This design was run with a modified .lib file in place of the original IHP SG13G2 PDK's. Gate delays, capacitances and power were changed (see the excerpt below), so these are not the results of the original IHP SG13G2. The PDK's .lef, .gds and wire RC files are unchanged.

<file path="src/rtl/uart_tx_if.sv">
// Byte-stream port of the UART transmitter.
// Handshake: a byte moves in any cycle where valid && ready are both high at
// the rising clock edge; the master may change or drop data/valid freely
// while ready is low, and nothing is consumed in that case.
interface uart_tx_if #(
  parameter int N = 8
);
  logic [N-1:0] data;
  logic         valid;
  logic         ready;

  modport master (output data, output valid, input ready);
  modport slave  (input data, input valid, output ready);
endinterface

</file>
<file path="src/rtl/uart_tx.sv">
// UART transmitter: takes bytes from a valid/ready stream port and
// serialises each one LSB first onto the idle-high line tx as
// start bit, N data bits, STOP_BITS stop bits. Every output is a register.
// The state encoding (WAIT, START, DATA, STOP) matches the receiver and is
// visible on the state output.
module uart_tx #(
  parameter int CLK_HZ    = 50_000_000,
  parameter int BAUD      = 115200,
  parameter int N         = 8,
  parameter int STOP_BITS = 1
) (
  input  logic       clk,
  input  logic       rst,
  uart_tx_if.slave   s,
  output logic       tx,
  output logic       busy,
  output logic [1:0] state
);

  localparam int DIV = CLK_HZ / BAUD;
  localparam int CW  = (DIV >= 2) ? $clog2(DIV) : 1;
  localparam int BW  = (N > 1) ? $clog2(N) : 1;

  localparam logic [CW-1:0] CNT_MAX  = CW'(DIV - 1);
  localparam logic [BW-1:0] BIT_MAX  = BW'(N - 1);
  localparam logic [BW-1:0] STOP_MAX = BW'(STOP_BITS - 1);

  // Reject parameter sets that cannot form a valid frame.
  if (DIV < 2) begin : g_bad_div
    $error("uart_tx: CLK_HZ/BAUD must be at least 2");
  end
  if (N < 1) begin : g_bad_n
    $error("uart_tx: N must be at least 1");
  end
  if (STOP_BITS != 1 && STOP_BITS != 2) begin : g_bad_stop
    $error("uart_tx: STOP_BITS must be 1 or 2");
  end

  typedef enum logic [1:0] {
    WAIT  = 2'd0,
    START = 2'd1,
    DATA  = 2'd2,
    STOP  = 2'd3
  } state_t;

  state_t        st;
  logic [CW-1:0] cnt;     // cycles spent in the current bit, restarts on every bit
  logic [BW-1:0] bitcnt;  // data bits sent in DATA, stop bits sent in STOP
  logic [N-1:0]  shreg;   // bit 0 is the data bit currently on the line
  logic [N-1:0]  shnext;
  logic          ready_q;

  assign s.ready = ready_q;
  assign state   = st;

  // Next shift-register contents once the current data bit has been sent.
  always_comb begin
    shnext = shreg >> 1;
  end

  // Frame sequencer: one state per frame segment, outputs set on the edge
  // that enters each segment so the line changes exactly on bit boundaries.
  always_ff @(posedge clk) begin
    if (rst) begin
      st      <= WAIT;
      cnt     <= '0;
      bitcnt  <= '0;
      shreg   <= '0;
      tx      <= 1'b1;
      busy    <= 1'b0;
      ready_q <= 1'b0;
    end else begin
      case (st)
        WAIT: begin
          tx      <= 1'b1;
          busy    <= 1'b0;
          ready_q <= 1'b1;
          cnt     <= '0;
          bitcnt  <= '0;
          // ready_q is low only in the first cycle after reset, so a byte
          // offered then is not taken.
          if (s.valid && ready_q) begin
            shreg   <= s.data;
            st      <= START;
            tx      <= 1'b0;
            busy    <= 1'b1;
            ready_q <= 1'b0;
          end
        end
        START: begin
          if (cnt == CNT_MAX) begin
            cnt    <= '0;
            bitcnt <= '0;
            st     <= DATA;
            tx     <= shreg[0];
          end else begin
            cnt <= cnt + CW'(1);
          end
        end
        DATA: begin
          if (cnt == CNT_MAX) begin
            cnt <= '0;
            if (bitcnt == BIT_MAX) begin
              bitcnt <= '0;
              st     <= STOP;
              tx     <= 1'b1;
            end else begin
              bitcnt <= bitcnt + BW'(1);
              shreg  <= shnext;
              tx     <= shnext[0];
            end
          end else begin
            cnt <= cnt + CW'(1);
          end
        end
        STOP: begin
          if (cnt == CNT_MAX) begin
            cnt <= '0;
            if (bitcnt == STOP_MAX) begin
              bitcnt  <= '0;
              st      <= WAIT;
              busy    <= 1'b0;
              ready_q <= 1'b1;
            end else begin
              bitcnt <= bitcnt + BW'(1);
            end
          end else begin
            cnt <= cnt + CW'(1);
          end
        end
        default: begin
          st      <= WAIT;
          tx      <= 1'b1;
          busy    <= 1'b0;
          ready_q <= 1'b0;
        end
      endcase
    end
  end

endmodule

</file>
<file path="src/flat_wrapper.sv">
// flat-port wrapper written by rule: the top's interface ports become plain ports
module uart_tx_flat 
#(
  parameter int CLK_HZ    = 50_000_000,
  parameter int BAUD      = 115200,
  parameter int N         = 8,
  parameter int STOP_BITS = 1
)
  (clk, rst, tx, busy, state, s_data, s_valid, s_ready);
  uart_tx_if #(.N(N)) s_i ();
  input  logic clk;
  input  logic rst;
  output logic tx;
  output logic busy;
  output logic [1:0] state;
  input wire logic [$bits(s_i.data)-1:0] s_data;
  input wire logic [$bits(s_i.valid)-1:0] s_valid;
  output wire logic [$bits(s_i.ready)-1:0] s_ready;
  assign s_i.data = s_data;
  assign s_i.valid = s_valid;
  assign s_ready = s_i.ready;
  uart_tx #(.CLK_HZ(CLK_HZ), .BAUD(BAUD), .N(N), .STOP_BITS(STOP_BITS)) u_core (.clk(clk), .rst(rst), .s(s_i), .tx(tx), .busy(busy), .state(state));
endmodule
</file>
<file path="config.mk">
export PLATFORM = ihp-sg13g2
export DESIGN_NAME = uart_tx_flat
export DESIGN_NICKNAME = d
export VERILOG_FILES = /design/src/rtl/uart_tx_if.sv /design/src/rtl/uart_tx.sv /design/src/flat_wrapper.sv
export SDC_FILE = /design/constraint.sdc
export NUM_CORES = 1
export LEC_CHECK = 0
export BUFFER_PORTS_ARGS = -buffer_cell sg13g2_buf_1
export CORE_MARGIN = 24
export CORE_UTILIZATION = 63
export DETAILED_ROUTE_END_ITERATION = 7
export LIB_FILES = /design/modified/sg13g2_stdcell_typ_1p20V_25C.lib
export PLACE_DENSITY = 0.9
export SETUP_SLACK_MARGIN = 0.3
export SLEW_MARGIN = 20
export SYNTH_ARGS = -nofsm -noshare
export SYNTH_HDL_FRONTEND = slang
export SYNTH_SLANG_ARGS = --single-unit
</file>
<file path="constraint.sdc">
create_clock -name clk -period 2.6 [get_ports clk]
set_input_delay 0.52 -clock clk [delete_from_list [all_inputs] [get_ports clk]]
set_output_delay 0.52 -clock clk [all_outputs]
set_load 0.01 [all_outputs]
</file>
<file path="ihp-sg13g2_excerpts/config.mk">
# Excerpt of ihp-sg13g2/config.mk
# A value set with ?= is a default, which the design's own settings replace.
export DONT_USE_CELLS += \
sg13g2_lgcp_1 \
sg13g2_sighold \
sg13g2_slgcp_1 \
sg13g2_dfrbp_2
export IO_PLACER_V ?= Metal2
export IO_PLACER_H ?= Metal3
export CORE_MARGIN ?= 17.5
export PLACE_DENSITY ?= 0.65
export MIN_ROUTING_LAYER    ?= Metal2
export MAX_ROUTING_LAYER    ?= Metal5
</file>
<file path="ihp-sg13g2_excerpts/tech.lef">
# Excerpt of ihp-sg13g2/lef/sg13g2_tech.lef
LAYER Metal2
  TYPE ROUTING ;
  DIRECTION VERTICAL ;
  PITCH 0.48 ;
  WIDTH 0.20 ;
END Metal2
LAYER Metal3
  TYPE ROUTING ;
  DIRECTION HORIZONTAL ;
  PITCH 0.42 ;
  WIDTH 0.20 ;
END Metal3
LAYER Metal4
  TYPE ROUTING ;
  DIRECTION VERTICAL ;
  PITCH 0.48 ;
  WIDTH 0.20 ;
END Metal4
LAYER Metal5
  TYPE ROUTING ;
  DIRECTION HORIZONTAL ;
  PITCH 0.42 ;
  WIDTH 0.20 ;
END Metal5
# Excerpt of ihp-sg13g2/lef/sg13g2_stdcell.lef
SITE CoreSite
  CLASS CORE ;
  SIZE 0.48 BY 3.78 ;
END CoreSite
</file>
<file path="ihp-sg13g2_excerpts/setRC.tcl">
# Excerpt of ihp-sg13g2/setRC.tcl
# Resistance in kohm and capacitance in pF, per um of wire. Final timing uses extracted values instead.
set_layer_rc -layer Metal2 -resistance 2.53519E-03 -capacitance 1.69121E-04
set_layer_rc -layer Metal3 -resistance 1.54329E-03 -capacitance 1.82832E-04
set_layer_rc -layer Metal4 -resistance 6.31424E-04 -capacitance 1.66454E-04
set_layer_rc -layer Metal5 -resistance 6.84051E-04 -capacitance 8.57431E-05
set_wire_rc -signal -resistance 2.07259E-03 -capacitance 1.73072E-04
set_wire_rc -clock -resistance 2.48603E-03 -capacitance 1.44812E-04
</file>
<file path="ihp-sg13g2_excerpts/modified/cells.lib">
/* Modified .lib (not the original IHP SG13G2 values) */
/* An excerpt, not the whole library; the values are the modified ones that the flow read. It holds,
   for a selection of cell families, the type with the most total area after synthesis of the first
   run. Some cells of the worst setup path after synthesis of the first run are included. Delay
   tables are given for some arcs of that path, cut to the rows and columns near its slews and
   loads. Of an arc's conditions, only those that set its delay on the path are kept. The other
   tables are samples, cut to their first index points. Everything else is left out. */
/* /design/modified/sg13g2_stdcell_typ_1p20V_25C.lib (modified) */
library (sg13g2_stdcell_typ_1p20V_25C) {
  delay_model : table_lookup;
  capacitive_load_unit (1,pf);
  leakage_power_unit : "1pW";
  time_unit : "1ns";
  voltage_unit : "1V";
  input_threshold_pct_fall : 50;
  input_threshold_pct_rise : 50;
  nom_voltage : 1.2;
  output_threshold_pct_fall : 50;
  output_threshold_pct_rise : 50;
  slew_lower_threshold_pct_fall : 20;
  slew_lower_threshold_pct_rise : 20;
  slew_upper_threshold_pct_fall : 80;
  slew_upper_threshold_pct_rise : 80;
  power_lut_template (POWER_7x7ds1) {
    variable_1 : input_transition_time;
    variable_2 : total_output_net_capacitance;
  }
  lu_table_template (TIMING_DELAY_7x7ds1) {
    variable_1 : input_net_transition;
    variable_2 : total_output_net_capacitance;
  }
  power_lut_template (passive_POWER_7x1ds1) {
    variable_1 : input_transition_time;
  }
  cell (sg13g2_a221oi_1) {
    area : 14.5152;
    cell_leakage_power : 149.963;
    pin (Y) {
      direction : "output";
      function : "!((A1*A2)+(B1*B2)+C1)";
      max_capacitance : 0.3;
      timing () {
        related_pin : "B1";
        timing_sense : negative_unate;
        timing_type : combinational;
        when : "(A1 * !A2 * B2 * !C1)";
        cell_fall (TIMING_DELAY_7x7ds1) {
          index_1 ("0.0966, 0.174, 0.3294");
          index_2 ("0.001, 0.0234, 0.039");
          values ( \
            "0.0911375, 0.215783, 0.292338", \
            "0.114826, 0.25986, 0.340376", \
            "0.14782, 0.330077, 0.42329" \
          );
        }
      }
      timing () {
        related_pin : "B2";
        timing_sense : negative_unate;
        timing_type : combinational;
        when : "(A1 * !A2 * B1 * !C1)";
        cell_rise (TIMING_DELAY_7x7ds1) {
          index_1 ("0.0186, 0.0966");
          index_2 ("0.001, 0.0234, 0.039");
          values ( \
            "0.126656, 0.362142, 0.524101", \
            "0.160795, 0.398356, 0.560708" \
          );
        }
      }
      internal_power () {
        related_pin : "C1";
        rise_power (POWER_7x7ds1) {
          index_1 ("0.0186, 0.0966, 0.174");
          index_2 ("0.001, 0.0234, 0.039");
          values ( \
            "0.00394583, 0.00427667, 0.00427777", \
            "0.00379413, 0.00402364, 0.00406025", \
            "0.00393664, 0.00402888, 0.00399725" \
          );
        }
      }
    }
    pin (A1) {
      direction : "input";
      capacitance : 0.00397518;
    }
    pin (A2) {
      direction : "input";
      capacitance : 0.00402331;
    }
    pin (B1) {
      direction : "input";
      capacitance : 0.00391887;
    }
    pin (B2) {
      direction : "input";
      capacitance : 0.00404759;
    }
    pin (C1) {
      direction : "input";
      capacitance : 0.00382691;
    }
  }
  cell (sg13g2_and2_1) {
    area : 9.072;
    cell_leakage_power : 137.61;
    pin (X) {
      direction : "output";
      function : "(A*B)";
      max_capacitance : 0.3;
      timing () {
        related_pin : "A";
        timing_sense : positive_unate;
        timing_type : combinational;
        cell_rise (TIMING_DELAY_7x7ds1) {
          index_1 ("0.0186, 0.0966, 0.174");
          index_2 ("0.001, 0.0234");
          values ( \
            "0.0464082, 0.0945574", \
            "0.068941, 0.117772", \
            "0.0837277, 0.133136" \
          );
        }
      }
    }
    pin (A) {
      direction : "input";
      capacitance : 0.00264426;
    }
    pin (B) {
      direction : "input";
      capacitance : 0.00263756;
    }
  }
  cell (sg13g2_buf_8) {
    area : 23.5872;
    cell_leakage_power : 699.617;
    pin (X) {
      direction : "output";
      function : "A";
      max_capacitance : 2.4;
      timing () {
        related_pin : "A";
        timing_sense : positive_unate;
        timing_type : combinational;
        cell_fall (TIMING_DELAY_7x7ds1) {
          index_1 ("0.0186, 0.0966, 0.174");
          index_2 ("0.001, 0.1872, 0.312");
          values ( \
            "0.0498022, 0.101581, 0.129799", \
            "0.0791564, 0.131891, 0.160156", \
            "0.0987002, 0.153145, 0.181421" \
          );
        }
      }
    }
    pin (A) {
      direction : "input";
      capacitance : 0.00985065;
    }
  }
  cell (sg13g2_dfrbpq_1) {
    area : 48.9888;
    cell_leakage_power : 484.99;
    pin (Q) {
      direction : "output";
      function : "IQ";
      max_capacitance : 0.3;
      timing () {
        related_pin : "CLK";
        timing_sense : non_unate;
        timing_type : rising_edge;
        cell_rise (TIMING_DELAY_7x7ds1) {
          index_1 ("0.0186, 0.0966");
          index_2 ("0.001, 0.0234");
          values ( \
            "0.126613, 0.17946", \
            "0.157045, 0.210359" \
          );
        }
      }
    }
    pin (CLK) {
      direction : "input";
      capacitance : 0.00337901;
      internal_power () {
        rise_power (passive_POWER_7x1ds1) {
          index_1 ("0.0186, 0.0966, 0.174");
          values ( \
            "0.012041, 0.0116199, 0.0116487" \
          );
        }
      }
    }
    pin (D) {
      direction : "input";
      capacitance : 0.00173194;
    }
    pin (RESET_B) {
      direction : "input";
      capacitance : 0.00620573;
    }
    ff (IQ,IQN) {
      clear : "RESET_B'";
      clocked_on : "CLK";
      next_state : "D";
    }
  }
  cell (sg13g2_inv_1) {
    area : 5.4432;
    cell_leakage_power : 49.1425;
    pin (Y) {
      direction : "output";
      function : "!(A)";
      max_capacitance : 0.3;
      timing () {
        related_pin : "A";
        timing_sense : negative_unate;
        timing_type : combinational;
        cell_rise (TIMING_DELAY_7x7ds1) {
          index_1 ("0.0186, 0.0966, 0.174");
          index_2 ("0.001, 0.0234, 0.039");
          values ( \
            "0.0195365, 0.0806521, 0.12173", \
            "0.0378417, 0.12101, 0.163725", \
            "0.0469863, 0.152978, 0.200675" \
          );
        }
      }
    }
    pin (A) {
      direction : "input";
      capacitance : 0.00384238;
    }
  }
  cell (sg13g2_mux2_1) {
    area : 18.144;
    cell_leakage_power : 295.607;
    pin (X) {
      direction : "output";
      function : "(!S*A0)+(S*A1)";
      max_capacitance : 0.3;
      timing () {
        related_pin : "A0";
        timing_sense : positive_unate;
        timing_type : combinational;
        cell_rise (TIMING_DELAY_7x7ds1) {
          index_1 ("0.0186, 0.0966");
          index_2 ("0.001, 0.0234, 0.039");
          values ( \
            "0.074652, 0.141382, 0.183326", \
            "0.108209, 0.175254, 0.217289" \
          );
        }
      }
    }
    pin (A0) {
      direction : "input";
      capacitance : 0.0035313;
    }
    pin (A1) {
      direction : "input";
      capacitance : 0.00366345;
    }
    pin (S) {
      direction : "input";
      capacitance : 0.00641389;
    }
  }
  cell (sg13g2_nand2_1) {
    area : 7.2576;
    cell_leakage_power : 51.1847;
    pin (Y) {
      direction : "output";
      function : "!(A*B)";
      max_capacitance : 0.3;
    }
    pin (A) {
      direction : "input";
      capacitance : 0.00265506;
    }
    pin (B) {
      direction : "input";
      capacitance : 0.00273987;
    }
  }
  cell (sg13g2_nand3_1) {
    area : 9.072;
    pin (Y) {
      direction : "output";
      function : "!(A*B*C)";
      max_capacitance : 0.3;
      timing () {
        related_pin : "B";
        timing_sense : negative_unate;
        timing_type : combinational;
        cell_fall (TIMING_DELAY_7x7ds1) {
          index_1 ("0.0186, 0.0966");
          index_2 ("0.001, 0.0234, 0.039");
          values ( \
            "0.0618452, 0.218826, 0.326707", \
            "0.091989, 0.258755, 0.367181" \
          );
        }
      }
    }
    pin (A) {
      direction : "input";
      capacitance : 0.00264939;
    }
    pin (B) {
      direction : "input";
      capacitance : 0.00276873;
    }
    pin (C) {
      direction : "input";
      capacitance : 0.00274084;
    }
  }
  cell (sg13g2_nor2_1) {
    area : 7.2576;
    cell_leakage_power : 72.9727;
    pin (Y) {
      direction : "output";
      function : "!(A+B)";
      max_capacitance : 0.3;
      timing () {
        related_pin : "A";
        timing_sense : negative_unate;
        timing_type : combinational;
        cell_rise (TIMING_DELAY_7x7ds1) {
          index_1 ("0.0186, 0.0966");
          index_2 ("0.001, 0.0234, 0.039");
          values ( \
            "0.050757, 0.20923, 0.317862", \
            "0.0793888, 0.246888, 0.355886" \
          );
        }
      }
      internal_power () {
        related_pin : "B";
        rise_power (POWER_7x7ds1) {
          index_1 ("0.0186, 0.0966");
          index_2 ("0.001, 0.0234");
          values ( \
            "0.0027482, 0.00326222", \
            "0.00264557, 0.00295059" \
          );
        }
      }
    }
    pin (A) {
      direction : "input";
      capacitance : 0.00377044;
    }
    pin (B) {
      direction : "input";
      capacitance : 0.00361963;
    }
  }
  cell (sg13g2_o21ai_1) {
    area : 9.072;
    cell_leakage_power : 94.98;
    pin (Y) {
      direction : "output";
      function : "!((A1+A2)*B1)";
      max_capacitance : 0.3;
      timing () {
        related_pin : "A1";
        timing_sense : negative_unate;
        timing_type : combinational;
        cell_rise (TIMING_DELAY_7x7ds1) {
          index_1 ("0.0186, 0.0966");
          index_2 ("0.001, 0.0234, 0.039");
          values ( \
            "0.051468, 0.172193, 0.254858", \
            "0.0734182, 0.197145, 0.280027" \
          );
        }
      }
    }
    pin (A1) {
      direction : "input";
      capacitance : 0.00337155;
    }
    pin (A2) {
      direction : "input";
      capacitance : 0.0033406;
    }
    pin (B1) {
      direction : "input";
      capacitance : 0.00320963;
    }
  }
  cell (sg13g2_or2_1) {
    area : 9.072;
    cell_leakage_power : 99.9586;
    pin (X) {
      direction : "output";
      function : "(A+B)";
      max_capacitance : 0.3;
      timing () {
        related_pin : "A";
        timing_sense : positive_unate;
        timing_type : combinational;
        cell_rise (TIMING_DELAY_7x7ds1) {
          index_1 ("0.0186, 0.0966, 0.174");
          index_2 ("0.001, 0.0234");
          values ( \
            "0.042275, 0.0917557", \
            "0.0701478, 0.120021", \
            "0.0881227, 0.138648" \
          );
        }
      }
    }
    pin (A) {
      direction : "input";
      capacitance : 0.00269094;
    }
    pin (B) {
      direction : "input";
      capacitance : 0.00250386;
    }
  }
  cell (sg13g2_tiehi) {
    area : 7.2576;
    cell_leakage_power : 69.0987;
    pin (L_HI) {
      direction : "output";
      function : "1";
    }
  }
  cell (sg13g2_xnor2_1) {
    area : 14.5152;
    cell_leakage_power : 259.04;
    pin (Y) {
      direction : "output";
      function : "!(A^B)";
      max_capacitance : 0.3;
      timing () {
        related_pin : "A";
        timing_sense : non_unate;
        timing_type : combinational;
        cell_rise (TIMING_DELAY_7x7ds1) {
          index_1 ("0.0186, 0.0966, 0.174");
          index_2 ("0.001, 0.0234, 0.039");
          values ( \
            "0.0549401, 0.188279, 0.27911", \
            "0.0827572, 0.220769, 0.311968", \
            "0.100038, 0.248831, 0.340817" \
          );
        }
      }
    }
    pin (A) {
      direction : "input";
      capacitance : 0.00708346;
    }
    pin (B) {
      direction : "input";
      capacitance : 0.00641127;
    }
  }
}
</file>
The following results are with the modified .lib, not the original.
=== Cells and area after synthesis of the first run, for the excerpt's cell types ===
{| class="wikitable"
|+ Instances and area
! library cell !! number !! total area (um^2)
|-
| dfrbpq_1 || 25 || 1,224.7
|-
| a221oi_1 || 15 || 217.7
|-
| nor2_1 || 20 || 145.2
|-
| buf_8 || 5 || 117.9
|-
| nand2_1 || 12 || 87.1
|-
| o21ai_1 || 8 || 72.6
|-
| xnor2_1 || 5 || 72.6
|-
| inv_1 || 13 || 70.8
|-
| nand3_1 || 5 || 45.4
|-
| and2_1 || 4 || 36.3
|-
| mux2_1 || 2 || 36.3
|-
| or2_1 || 3 || 27.2
|-
| tiehi || 1 || 7.3
|-
| other types (18) || 42 || 464.4
|-
| all cells || 160 || 2,625.4
|}

=== Worst setup path after synthesis of the first run, arc by arc ===
OpenSTA, ideal clock, no wires.

* Path kind: in2reg
* Arrival at the input port: 0.5200 ns

{| class="wikitable"
|+ Arcs
! library cell !! pins !! edge in and out !! slew at the input (ns) !! load capacitance (pF) !! arc delay (ns) !! arrival at the output (ns)
|-
| nand3_1 || B->Y || rise->fall || 0.0000 || 0.0148 || 0.1496 || 0.6696
|-
| buf_8 || A->X || fall->fall || 0.1712 || 0.0361 || 0.1082 || 0.7778
|-
| a221oi_1 || B2->Y || fall->rise || 0.0275 || 0.0039 || 0.1612 || 0.9389
|-
| a221oi_1 || B1->Y || rise->fall || 0.1400 || 0.0017 || 0.1089 || 1.0479
|}

* Data arrival time: 1.0479 ns
* Required time: 2.4859 ns
* Slack: 1.4380 ns

The following results are with the modified .lib, not the original.
==> results.py, run 1 <==
metrics = {
    "yosys": {
        "synth_warnings": 1,
        "seq_area_frac_synth": 0.466,
        "yosysTopAreaCell": "dfrbpq_1",
        "synth.top_cell.area_share": 0.466,
        "netlist_area_mm2": 0.00263,
        "ys_types": 31,
        "synth_area_leaders": "dfrbpq_1, a221oi_1, nor2_1, buf_8, nand2_1",
        "synth_cells": 160,
        "syn_area_per_cell_um2": 16.4,
        "yosys_register_bits": 25,
    },
    "drt": {
        "vias": 1155,
        "dr.first_iter.drc_count": 69,
        "drt_wl_total_um": 3960,
        "final_antenna_net_count": 0,
        "drc": 0,
        "vias_per_cell": 5.58,
        "firstDrtPassIters": 4,
        "wire_per_inst_um": 19.1,
    },
    "min_path": {
        "whs_endpoint": "u_core.shreg[4]",
        "holdCritStartpoint": "u_core.shreg[4]",
        "hp-class": "flip-flop to flip-flop",
        "min_delay_path_depth": 2,
    },
    "setup_path": {
        "crit_path_cell_trace": "nand2_1 -> or4_1 -> o21ai_1 -> nand2_2 -> a221oi_1",
        "cp.arrival_ns": 1.44,
        "crit_type": "flip-flop to flip-flop",
        "critPathTopFamily": "simple AND/OR/NAND/NOR gates",
        "critPathBufInv": 0,
        "path_max_fanout": 8,
        "cp_slowest_cell": "o21ai_1",
        "cp-start-kind": "flip-flop",
        "rrSetupSlack_ns": 1.20,
        "r2r_cells": 5,
        "endpoint_kind": "flip-flop",
        "max_stage_delay_ns": 0.31,
        "regToRegEndpoint": "u_core.shreg[0]",
        "crit_required_ns": 2.64,
        "rr_startpoint": "u_core.cnt[7]",
    },
    "place": {
        "hpwlAfterDp_um": 3160,
        "portBuffers": 15,
        "post-place-ws_ns": 1.19,
        "place_congestion": 0.482,
    },
    "timing": {
        "whs_ns": 0.303,
        "hold_viol_final": 0,
        "max_freq_ghz": 0.714,
        "slew_headroom": 0.859,
        "period_share": 0.539,
        "worst_slew_pin_slew_ns": 0.354,
        "drv_slew": 0,
        "fin_tns_setup_ns": 0,
        "clock_skew_ns": 0.00176,
        "drv_fanout": 0,
        "setup_ws_ns": 1.20,
        "setup_violations": 0,
        "period_minus_slack_ns": 1.40,
        "rsz0062_at_grt": "no",
    },
    "floorplan": {
        "tap_cells": 0,
        "initial_utilization": 0.675,
        "fp.dieH_um": 113,
        "io_pins": 16,
        "core_mm2": 0.00389,
        "die_area_mm2": 0.0127,
        "row_count": 16,
        "die_w_um": 113,
    },
    "power_and_ir_drop": {
        "pwr-share-comb": 0.068,
        "p_leak_nw": 84.2,
        "powerDensity_mw_per_mm2": 271,
        "pwr-share-seq": 0.758,
        "p_sw_frac": 0.168,
        "power.switching_uw": 130,
        "irDropWorstVdd_uv": 2470,
        "intPower_uw": 646,
        "clockPowerShare": 0.173,
    },
    "finish": {
        "final_cell_mix": "buf_1, dfrbpq_1, tiehi",
        "finalNetCount": 217,
        "diodes": 0,
        "drive_above_1_share": 0.0676,
        "syn2layout_area_growth_pct": 9.12,
    },
    "clocking": {
        "cts_resized": 0,
        "cts_hold_buf": 0,
        "clock_path_buffers": 2,
        "cts_buffers": 5,
        "clkTransAtPathRegs_ns": 0.06,
        "clk_latency_ns": 0.16,
        "cts_setup_buffers": 0,
        "htree_levels": 2,
        "cts_tree": "done",
        "clockRootBuffer": "buf_2",
        "clock_sinks": 25,
    },
    "global_route": {
        "grt_pass1_vias": 1185,
        "grt.overflow.total": 0,
        "grt_util_all_layers": 0.0474,
        "antenna_found_initial": 0,
        "grt_pass1_wl_um": 6650,
        "grt_start_max_net_pins": 9,
    },
    "status": {
        "status": "finished, final reports clean",
    },
    "job": {
        "maxCapViolCount": 0,
    },
}
[power groups by stage]
stage / Sequential, mW / Combinational, mW / Clock, mW
floorplan: 0.599 / 0.0427 / 0
global placement: 0.599 / 0.0509 / 0
detailed placement: 0.600 / 0.0519 / 0
CTS: 0.589 / 0.0522 / 0.139
global route: 0.589 / 0.0593 / 0.155
finish: 0.589 / 0.0529 / 0.135
[cell usage after synthesis]
cell type / number
dfrbpq_1: 25
nor2_1: 20
a221oi_1: 15
inv_1: 13
nand2_1: 12
a21oi_1: 9
o21ai_1: 8
buf_8: 5
nand3_1: 5
xnor2_1: 5
and2_1: 4
nand2_2: 4
xor2_1: 4
nand2b_1: 3
nor2_2: 3
nor3_1: 3
or2_1: 3
a22oi_1: 2
buf_4: 2
mux2_1: 2
nand4_1: 2
nor2b_1: 2
and3_1: 1
buf_1: 1
buf_2: 1
dlygate4sd2_1: 1
nand3b_1: 1
nor4_2: 1
or2_2: 1
or4_1: 1
tiehi: 1
[cell families after synthesis]
| logic type | after synthesis | synth area share |
|---|---|---|
| xor+xnor | 9 | 0.0498 |
| buf+inv | 23 | 0.0947 |
| mux | 2 | 0.0138 |
| simple gates | 66 | 0.223 |
| flops | 25 | 0.466 |
| other cells | 1 | 0.00276 |
| compound gates | 34 | 0.150 |
[how the worst max path moves through the flow]
stage | to | startpoint | depth (start not counted)
finish | u_core.shreg[0] | u_core.cnt[7] | 5
global route | u_core.shreg[0] | u_core.cnt[1] | 5
CTS | u_core.shreg[6] | u_core.cnt[7] | 5
detailed placement | u_core.shreg[4] | s_valid | 5
global placement | u_core.shreg[2] | u_core.cnt[5] | 5
floorplan | u_core.shreg[0] | s_valid | 4
[sequential cells by signal, summed over array words and instances, names as in the netlist]
register	count
u_core.cnt	9
u_core.shreg	8
u_core.bitcnt	3
u_core.state	2
u_core.busy	1
u_core.s.ready	1
u_core.tx	1
[final cells by class]
class / instances / area, µm²
clock buffer: 5 / 45.4
clock inverter: 3 / 16.3
fill: 170 / 1030
inverter: 13 / 70.8
multi-input combinational: 111 / 1140
sequential: 25 / 1220
tie: 25 / 181
timing repair buffer: 25 / 181
[worst min-delay path, cell delays in order, from the launching register on]
cell and delay, ns:
dfrbpq_1 0.15, inv_1 0.05, a221oi_1 0.08
[metrics by stage]
stage               power, mW  utilization  cell area [µm²]  instances
global placement        0.650        0.721             2800        199
CTS                     0.780        0.736             2860        207
global route            0.803        0.736             2860        207
detailed placement      0.652        0.721             2800        199
floorplan               0.642            -             2800        184
finish                  0.777        0.736             2860        207
[layer usage]
metal   GRT usage  routed length, µm
Metal5          0                  0
Metal4          0                169
Metal3     0.0739               1680
Metal2      0.121               2110
Power figures use the tool's default switching activity.
==> run 2, diff against run 1 <==
--- a/config.mk
+++ b/config.mk
@@ -5,12 +5,13 @@
 export SDC_FILE = /design/constraint.sdc
 export NUM_CORES = 1
 export LEC_CHECK = 0
+export ABC_AREA = 1
 export BUFFER_PORTS_ARGS = -buffer_cell sg13g2_buf_1
 export CORE_MARGIN = 24
-export CORE_UTILIZATION = 63
+export CORE_UTILIZATION = 58
 export DETAILED_ROUTE_END_ITERATION = 7
 export LIB_FILES = /design/modified/sg13g2_stdcell_typ_1p20V_25C.lib
-export PLACE_DENSITY = 0.9
+export PLACE_DENSITY = 0.83
 export SETUP_SLACK_MARGIN = 0.3
 export SLEW_MARGIN = 20
 export SYNTH_ARGS = -nofsm -noshare
==> constraint.sdc (replaced) <==
create_clock -name clk -period 1.35 [get_ports clk]
set_input_delay 0.27 -clock clk [delete_from_list [all_inputs] [get_ports clk]]
set_output_delay 0.27 -clock clk [all_outputs]
set_load 0.01 [all_outputs]
The following results are with the modified .lib, not the original.
==> results.py, run 2 <==
metrics = {
    "timing": {
        "clock_skew_ns": 0.00173,
        "drv_slew": 0,
        "hold_viol_final": 0,
        "max_freq_ghz": 1.03,
        "slew_headroom": 0.935,
        "rsz0062_at_grt": "no",
        "period_minus_slack_ns": 0.970,
        "fin_tns_setup_ns": 0,
        "setup_violations": 0,
        "whs_ns": 0.260,
        "drv_fanout": 0,
        "period_share": 0.719,
        "worst_slew_pin_slew_ns": 0.164,
    },
    "drt": {
        "drt_wl_total_um": 4360,
        "vias_per_cell": 5.33,
        "vias": 1275,
        "wire_per_inst_um": 18.2,
        "firstDrtPassIters": 4,
        "top_layer": "Metal4",
        "dr.first_iter.drc_count": 102,
        "wl_metal2_um": 2320,
        "dr_wl_metal4_um": 91,
        "final_antenna_net_count": 0,
        "drc": 0,
        "wl_metal3_um": 1950,
    },
    "clocking": {
        "clk_latency_ns": 0.16,
        "cts_buffers": 5,
        "clockRootBuffer": "buf_2",
        "cts_tree": "done",
        "clock_path_buffers": 2,
        "clock_sinks": 25,
        "htree_levels": 2,
        "clkTransAtPathRegs_ns": 0.06,
    },
    "floorplan": {
        "initial_utilization": 0.614,
        "die_area_mm2": 0.0134,
        "core_mm2": 0.00432,
        "io_pins": 16,
        "tap_cells": 0,
        "die_w_um": 116,
        "fp.dieH_um": 116,
        "row_count": 17,
    },
    "yosys": {
        "synth_most_common_cell": "dfrbpq_1",
        "ys_types": 24,
        "seq_area_frac_synth": 0.462,
        "synth.top_cell.area_share": 0.462,
        "yosys_register_bits": 25,
        "synthTopCellsByCount": "dfrbpq_1, inv_1, and3_1",
        "syn_area_per_cell_um2": 14.3,
        "synth_warnings": 1,
        "yosysTopAreaCell": "dfrbpq_1",
        "synth_cells": 185,
        "synth_area_leaders": "dfrbpq_1, and3_1, and2_1, nand3_1, o21ai_1",
        "ys.flop_type": "dfrbpq_1",
        "netlist_area_mm2": 0.00265,
    },
    "finish": {
        "finalNetCount": 249,
        "final_cell_mix": "tiehi, inv_1, buf_1, dfrbpq_1, and3_1",
        "syn2layout_area_growth_pct": 15.2,
        "diodes": 0,
        "reg.largest.list": "u_core.cnt x9, u_core.shreg x8, u_core.bitcnt x3",
        "num-fill-cells": 222,
        "top_register": "u_core.cnt",
        "final_common_cell": "tiehi",
        "largest_register_ffs": 9,
        "drive_above_1_share": 0.0921,
    },
    "global_route": {
        "antenna_found_initial": 0,
        "grt_pass1_wl_um": 7260,
        "grt_start_max_net_pins": 9,
        "grt_util_all_layers": 0.0463,
        "grt.overflow.total": 0,
        "grt_pass1_vias": 1282,
    },
    "setup_path": {
        "path_max_fanout": 8,
        "cp-start-kind": "flip-flop",
        "endpoint_kind": "flip-flop",
        "crit_required_ns": 1.43,
        "cp.arrival_ns": 1.05,
        "crit_type": "flip-flop to flip-flop",
    },
    "power_and_ir_drop": {
        "p_leak_nw": 97.5,
        "powerDensity_mw_per_mm2": 823,
        "irDropWorstVdd_uv": 11300,
    },
    "place": {
        "place_congestion": 0.485,
        "hpwlAfterDp_um": 3410,
        "portBuffers": 15,
    },
    "status": {
        "status": "finished, final reports clean",
    },
    "min_path": {
        "hp-class": "flip-flop to flip-flop",
    },
    "job": {
        "maxCapViolCount": 0,
    },
}
==> run 2: cell count changes after synthesis, sizes merged, moves of 3 or more <==
cell | before | now
a221oi | 15 | 0
and2 | 4 | 16
xor2 | 4 | 0
nand2 | 16 | 20
xnor2 | 5 | 1
nor2b | 2 | 5
nor2 | 23 | 12
nor3 | 3 | 6
buf | 9 | 4
and3 | 1 | 18
inv | 13 | 22
nand3 | 5 | 16
o21ai | 8 | 15
nand2b | 3 | 10
==> run 2: timing repair <==
| item | in CTS | in global routing |
|---|---|---|
| pin swaps | 1 | 4 |
| endpoints found under the setup margin | 12 | 23 |
| setup buffers | 1 | 3 |
| hold buffers | 0 | 0 |
| gates cloned | 0 | 0 |
| resized for setup | 1 | 9 |
==> run 2: cells by family after synthesis <==
logic type	count (synthesis)	share of synthesized area
AND/OR/NAND/NOR	108	0.384
buffers and inverters	26	0.0643
flip-flops	25	0.462
AO/OA/AOI/OAI	24	0.0821
XOR/XNOR	1	0.00547
other	1	0.00274
==> run 2: final cells by class <==
type	count	area [µm²]	area share
timing repair buffer	26	201	0.0659
clock buffer	5	45.4	0.0148
clock inverter	3	16.3	0.00534
multi-input combinational	133	1260	0.412
tie	25	181	0.0594
inverter	22	123	0.0404
sequential	25	1230	0.403
==> run 2: routing by layer <==
| metal | vias to the layer above | track usage |
|---|---|---|
| Metal1 | 704 | - |
| Metal5 | - | 0 |
| Metal4 | 0 | 0 |
| Metal3 | 20 | 0.0767 |
| Metal2 | 551 | 0.112 |
==> run 2: power breakdown <==
group          total (mW)  switching, mW  internal [mW]
clock network       0.262          0.176         0.0853
registers            1.40         0.0779           1.33
logic               0.848          0.453          0.395
total                2.51          0.707           1.81
==> run 2: worst max-delay path: stages, from the launching register on <==
cell and delay (ns):
dfrbpq_2 0.19, inv_2 0.05, nand2_2 0.11, inv_2 0.07
o21ai_1 0.07, nand2_2 0.07, buf_1 0.12, nand3_1 0.13
and3_1 0.08
==> run 2: path summary, 6_finish.rpt <==
kind / from / endpoint / slack (ns) / cells after the start
worst max-delay path: u_core.state[0] / u_core.shreg[3] / 0.38 / 8
worst min-delay path: u_core.bitcnt[1] / u_core.bitcnt[1] / 0.26 / 2
worst min register to register: u_core.bitcnt[1] / u_core.bitcnt[1] / 0.26 / 2
worst max register to register: u_core.state[0] / u_core.shreg[3] / 0.38 / 8
==> run 2: through the flow <==
step                      instance area [µm²]  utilization  total power [mW]  setup WS [ns]  std cells
final                                    3060        0.708              2.51          0.380        239
after global routing                     3060        0.708              2.66          0.299        239
after CTS                                3010        0.697              2.48          0.302        236
after detailed placement                 2940        0.681              2.21          0.223        227
after global placement                   2940        0.681              2.18          0.298        227
after floorplan                          2830            -              2.04          0.446        209
==> run 3, diff against run 2 <==
==> constraint.sdc (replaced) <==
create_clock -name clk -period 0.95 [get_ports clk]
set_input_delay 0.19 -clock clk [delete_from_list [all_inputs] [get_ports clk]]
set_output_delay 0.19 -clock clk [all_outputs]
set_load 0.01 [all_outputs]
The following results are with the modified .lib, not the original.
==> results.py, run 3 (same netlist as run 2, synthesis figures left out) <==
metrics = {
    "floorplan": {
        "tap_cells": 0,
        "die_w_um": 116,
        "die_area_mm2": 0.0134,
        "io_pins": 16,
        "row_count": 17,
        "fp.dieH_um": 116,
        "core_mm2": 0.00432,
        "initial_utilization": 0.614,
    },
    "finish": {
        "final_util": 0.812,
        "final_cell_count_no_fill": 271,
        "num-fill-cells": 167,
        "final_area_mm2": 0.00351,
        "drive_above_1_share": 0.225,
        "reg.largest.list": "u_core.cnt x9, u_core.shreg x8, u_core.bitcnt x3",
        "final_cell_mix": "buf_1, tiehi, inv_1",
        "syn2layout_area_growth_pct": 32.1,
        "top_register": "u_core.cnt",
        "largest_register_ffs": 9,
        "diodes": 0,
        "final_common_cell": "buf_1",
        "finalNetCount": 281,
    },
    "setup_path": {
        "regToRegEndpoint": "u_core.bitcnt[2]",
        "crit_required_ns": 1.04,
        "r2r_cells": 10,
        "max_stage_delay_ns": 0.17,
        "crit_path_cell_trace": "inv_2 -> and2_1 -> and2_2 -> nand2_2 -> o21ai_1 -> inv_1 -> buf_1 -> buf_1 -> o21ai_1 -> and2_1",
        "critPathTopFamily": "simple AND/OR/NAND/NOR gates",
        "cp.arrival_ns": 1.08,
        "path_max_fanout": 4,
        "endpoint_kind": "flip-flop",
        "crit_type": "flip-flop to flip-flop",
        "cp-start-kind": "flip-flop",
        "critPathBufInv": 4,
        "rr_startpoint": "u_core.cnt[1]",
        "cp_slowest_cell": "dfrbpq_2",
        "rrSetupSlack_ns": -0.04,
    },
    "clocking": {
        "cts_tree": "done",
        "clock_path_buffers": 2,
        "clockRootBuffer": "buf_2",
        "clkTransAtPathRegs_ns": 0.07,
        "cts_buffers": 5,
        "clock_sinks": 25,
        "clk_latency_ns": 0.18,
        "htree_levels": 2,
    },
    "drt": {
        "dr.first_iter.drc_count": 116,
        "vias": 1528,
        "firstDrtPassIters": 4,
        "final_antenna_net_count": 0,
        "vias_per_cell": 5.64,
        "drc": 0,
        "drt_wl_total_um": 5730,
        "wire_per_inst_um": 21.1,
    },
    "timing": {
        "worst_slew_pin_slew_ns": 0.167,
        "setup_ws_ns": -0.0352,
        "fin_tns_setup_ns": -0.148,
        "period_share": 1.04,
        "hold_viol_final": 0,
        "whs_ns": 0.191,
        "drv_fanout": 0,
        "clock_skew_ns": 0.00779,
        "setup_violations": 12,
        "period_minus_slack_ns": 0.985,
        "max_freq_ghz": 1.02,
        "drv_slew": 0,
        "slew_headroom": 0.933,
        "rsz0062_at_grt": "yes",
    },
    "global_route": {
        "antenna_found_initial": 0,
        "grt.overflow.total": 0,
        "grt_pass1_vias": 1508,
        "grt_pass1_wl_um": 8550,
        "grt_start_max_net_pins": 9,
        "grt_util_all_layers": 0.0548,
    },
    "place": {
        "dp_cells": 236,
        "post-place-ws_ns": -0.0307,
        "placed_area_mm2": 0.00309,
        "place_congestion": 0.491,
        "portBuffers": 15,
        "hpwlAfterDp_um": 3640,
    },
    "job": {
        "maxCapViolCount": 0,
    },
    "min_path": {
        "holdCritStartpoint": "s_data[7]",
        "hp-class": "input pin to flip-flop",
        "whs_endpoint": "u_core.shreg[7]",
        "min_delay_path_depth": 4,
    },
    "power_and_ir_drop": {
        "p_leak_nw": 76.9,
        "irDropWorstVdd_uv": 13700,
        "powerDensity_mw_per_mm2": 1200,
        "p_total_mw": 4.20,
    },
    "status": {
        "status": "finished with violations",
        "violations": "negative setup slack",
    },
}
-- run 3: final cells by class --
| type | instances | area, µm² | area share |
|---|---|---|---|
| Multi-Input combinational cell | 133 | 1330 | 0.379 |
| Sequential cell | 25 | 1240 | 0.354 |
| Timing Repair Buffer | 58 | 552 | 0.157 |
| Tie cell | 25 | 181 | 0.0518 |
| Inverter | 22 | 142 | 0.0404 |
| Clock buffer | 5 | 45.4 | 0.0129 |
| Clock inverter | 3 | 16.3 | 0.00466 |
-- run 3: what timing repair did --
item,CTS,global route
hold buffers,0,0
setup endpoints to repair,26,28
resized for setup,12,23
pin swaps,9,14
setup buffers,17,10
-- run 3: how the worst max path moves through the flow --
stage | from | endpoint | cells after the start
floorplan | u_core.state[0] | u_core.shreg[0] | 6
global placement | u_core.state[0] | u_core.shreg[4] | 8
detailed placement | u_core.state[0] | u_core.shreg[2] | 8
CTS | u_core.cnt[1] | u_core.cnt[8] | 10
global route | u_core.cnt[1] | u_core.cnt[8] | 10
finish | u_core.cnt[1] | u_core.bitcnt[2] | 10
-- run 3: power breakdown --
part / internal (mW) / total, mW / switching [mW]
logic: 0.925 / 1.80 / 0.879
clock network: 0.122 / 0.390 / 0.269
registers: 1.89 / 2.01 / 0.117
total: 2.94 / 4.20 / 1.26
-- run 3: tightest hold or removal path: cells and delay by family --
kind | cells | cell delay, ns
and+or+nand+nor | 2 | 0.08
AOI/OAI and AO/OA | 1 | 0.03
buffers and inverters | 1 | 0.04
-- run 3: layer usage --
| layer | part of all wire | wire (µm) | track usage | vias to the layer above |
|---|---|---|---|---|
| Metal1 | - | - | - | 765 |
| Metal4 | 0.077 | 439 | 0.00888 | 0 |
| Metal2 | 0.54 | 3100 | 0.142 | 697 |
| Metal5 | 0 | 0 | 0 | - |
| Metal3 | 0.38 | 2190 | 0.0773 | 66 |
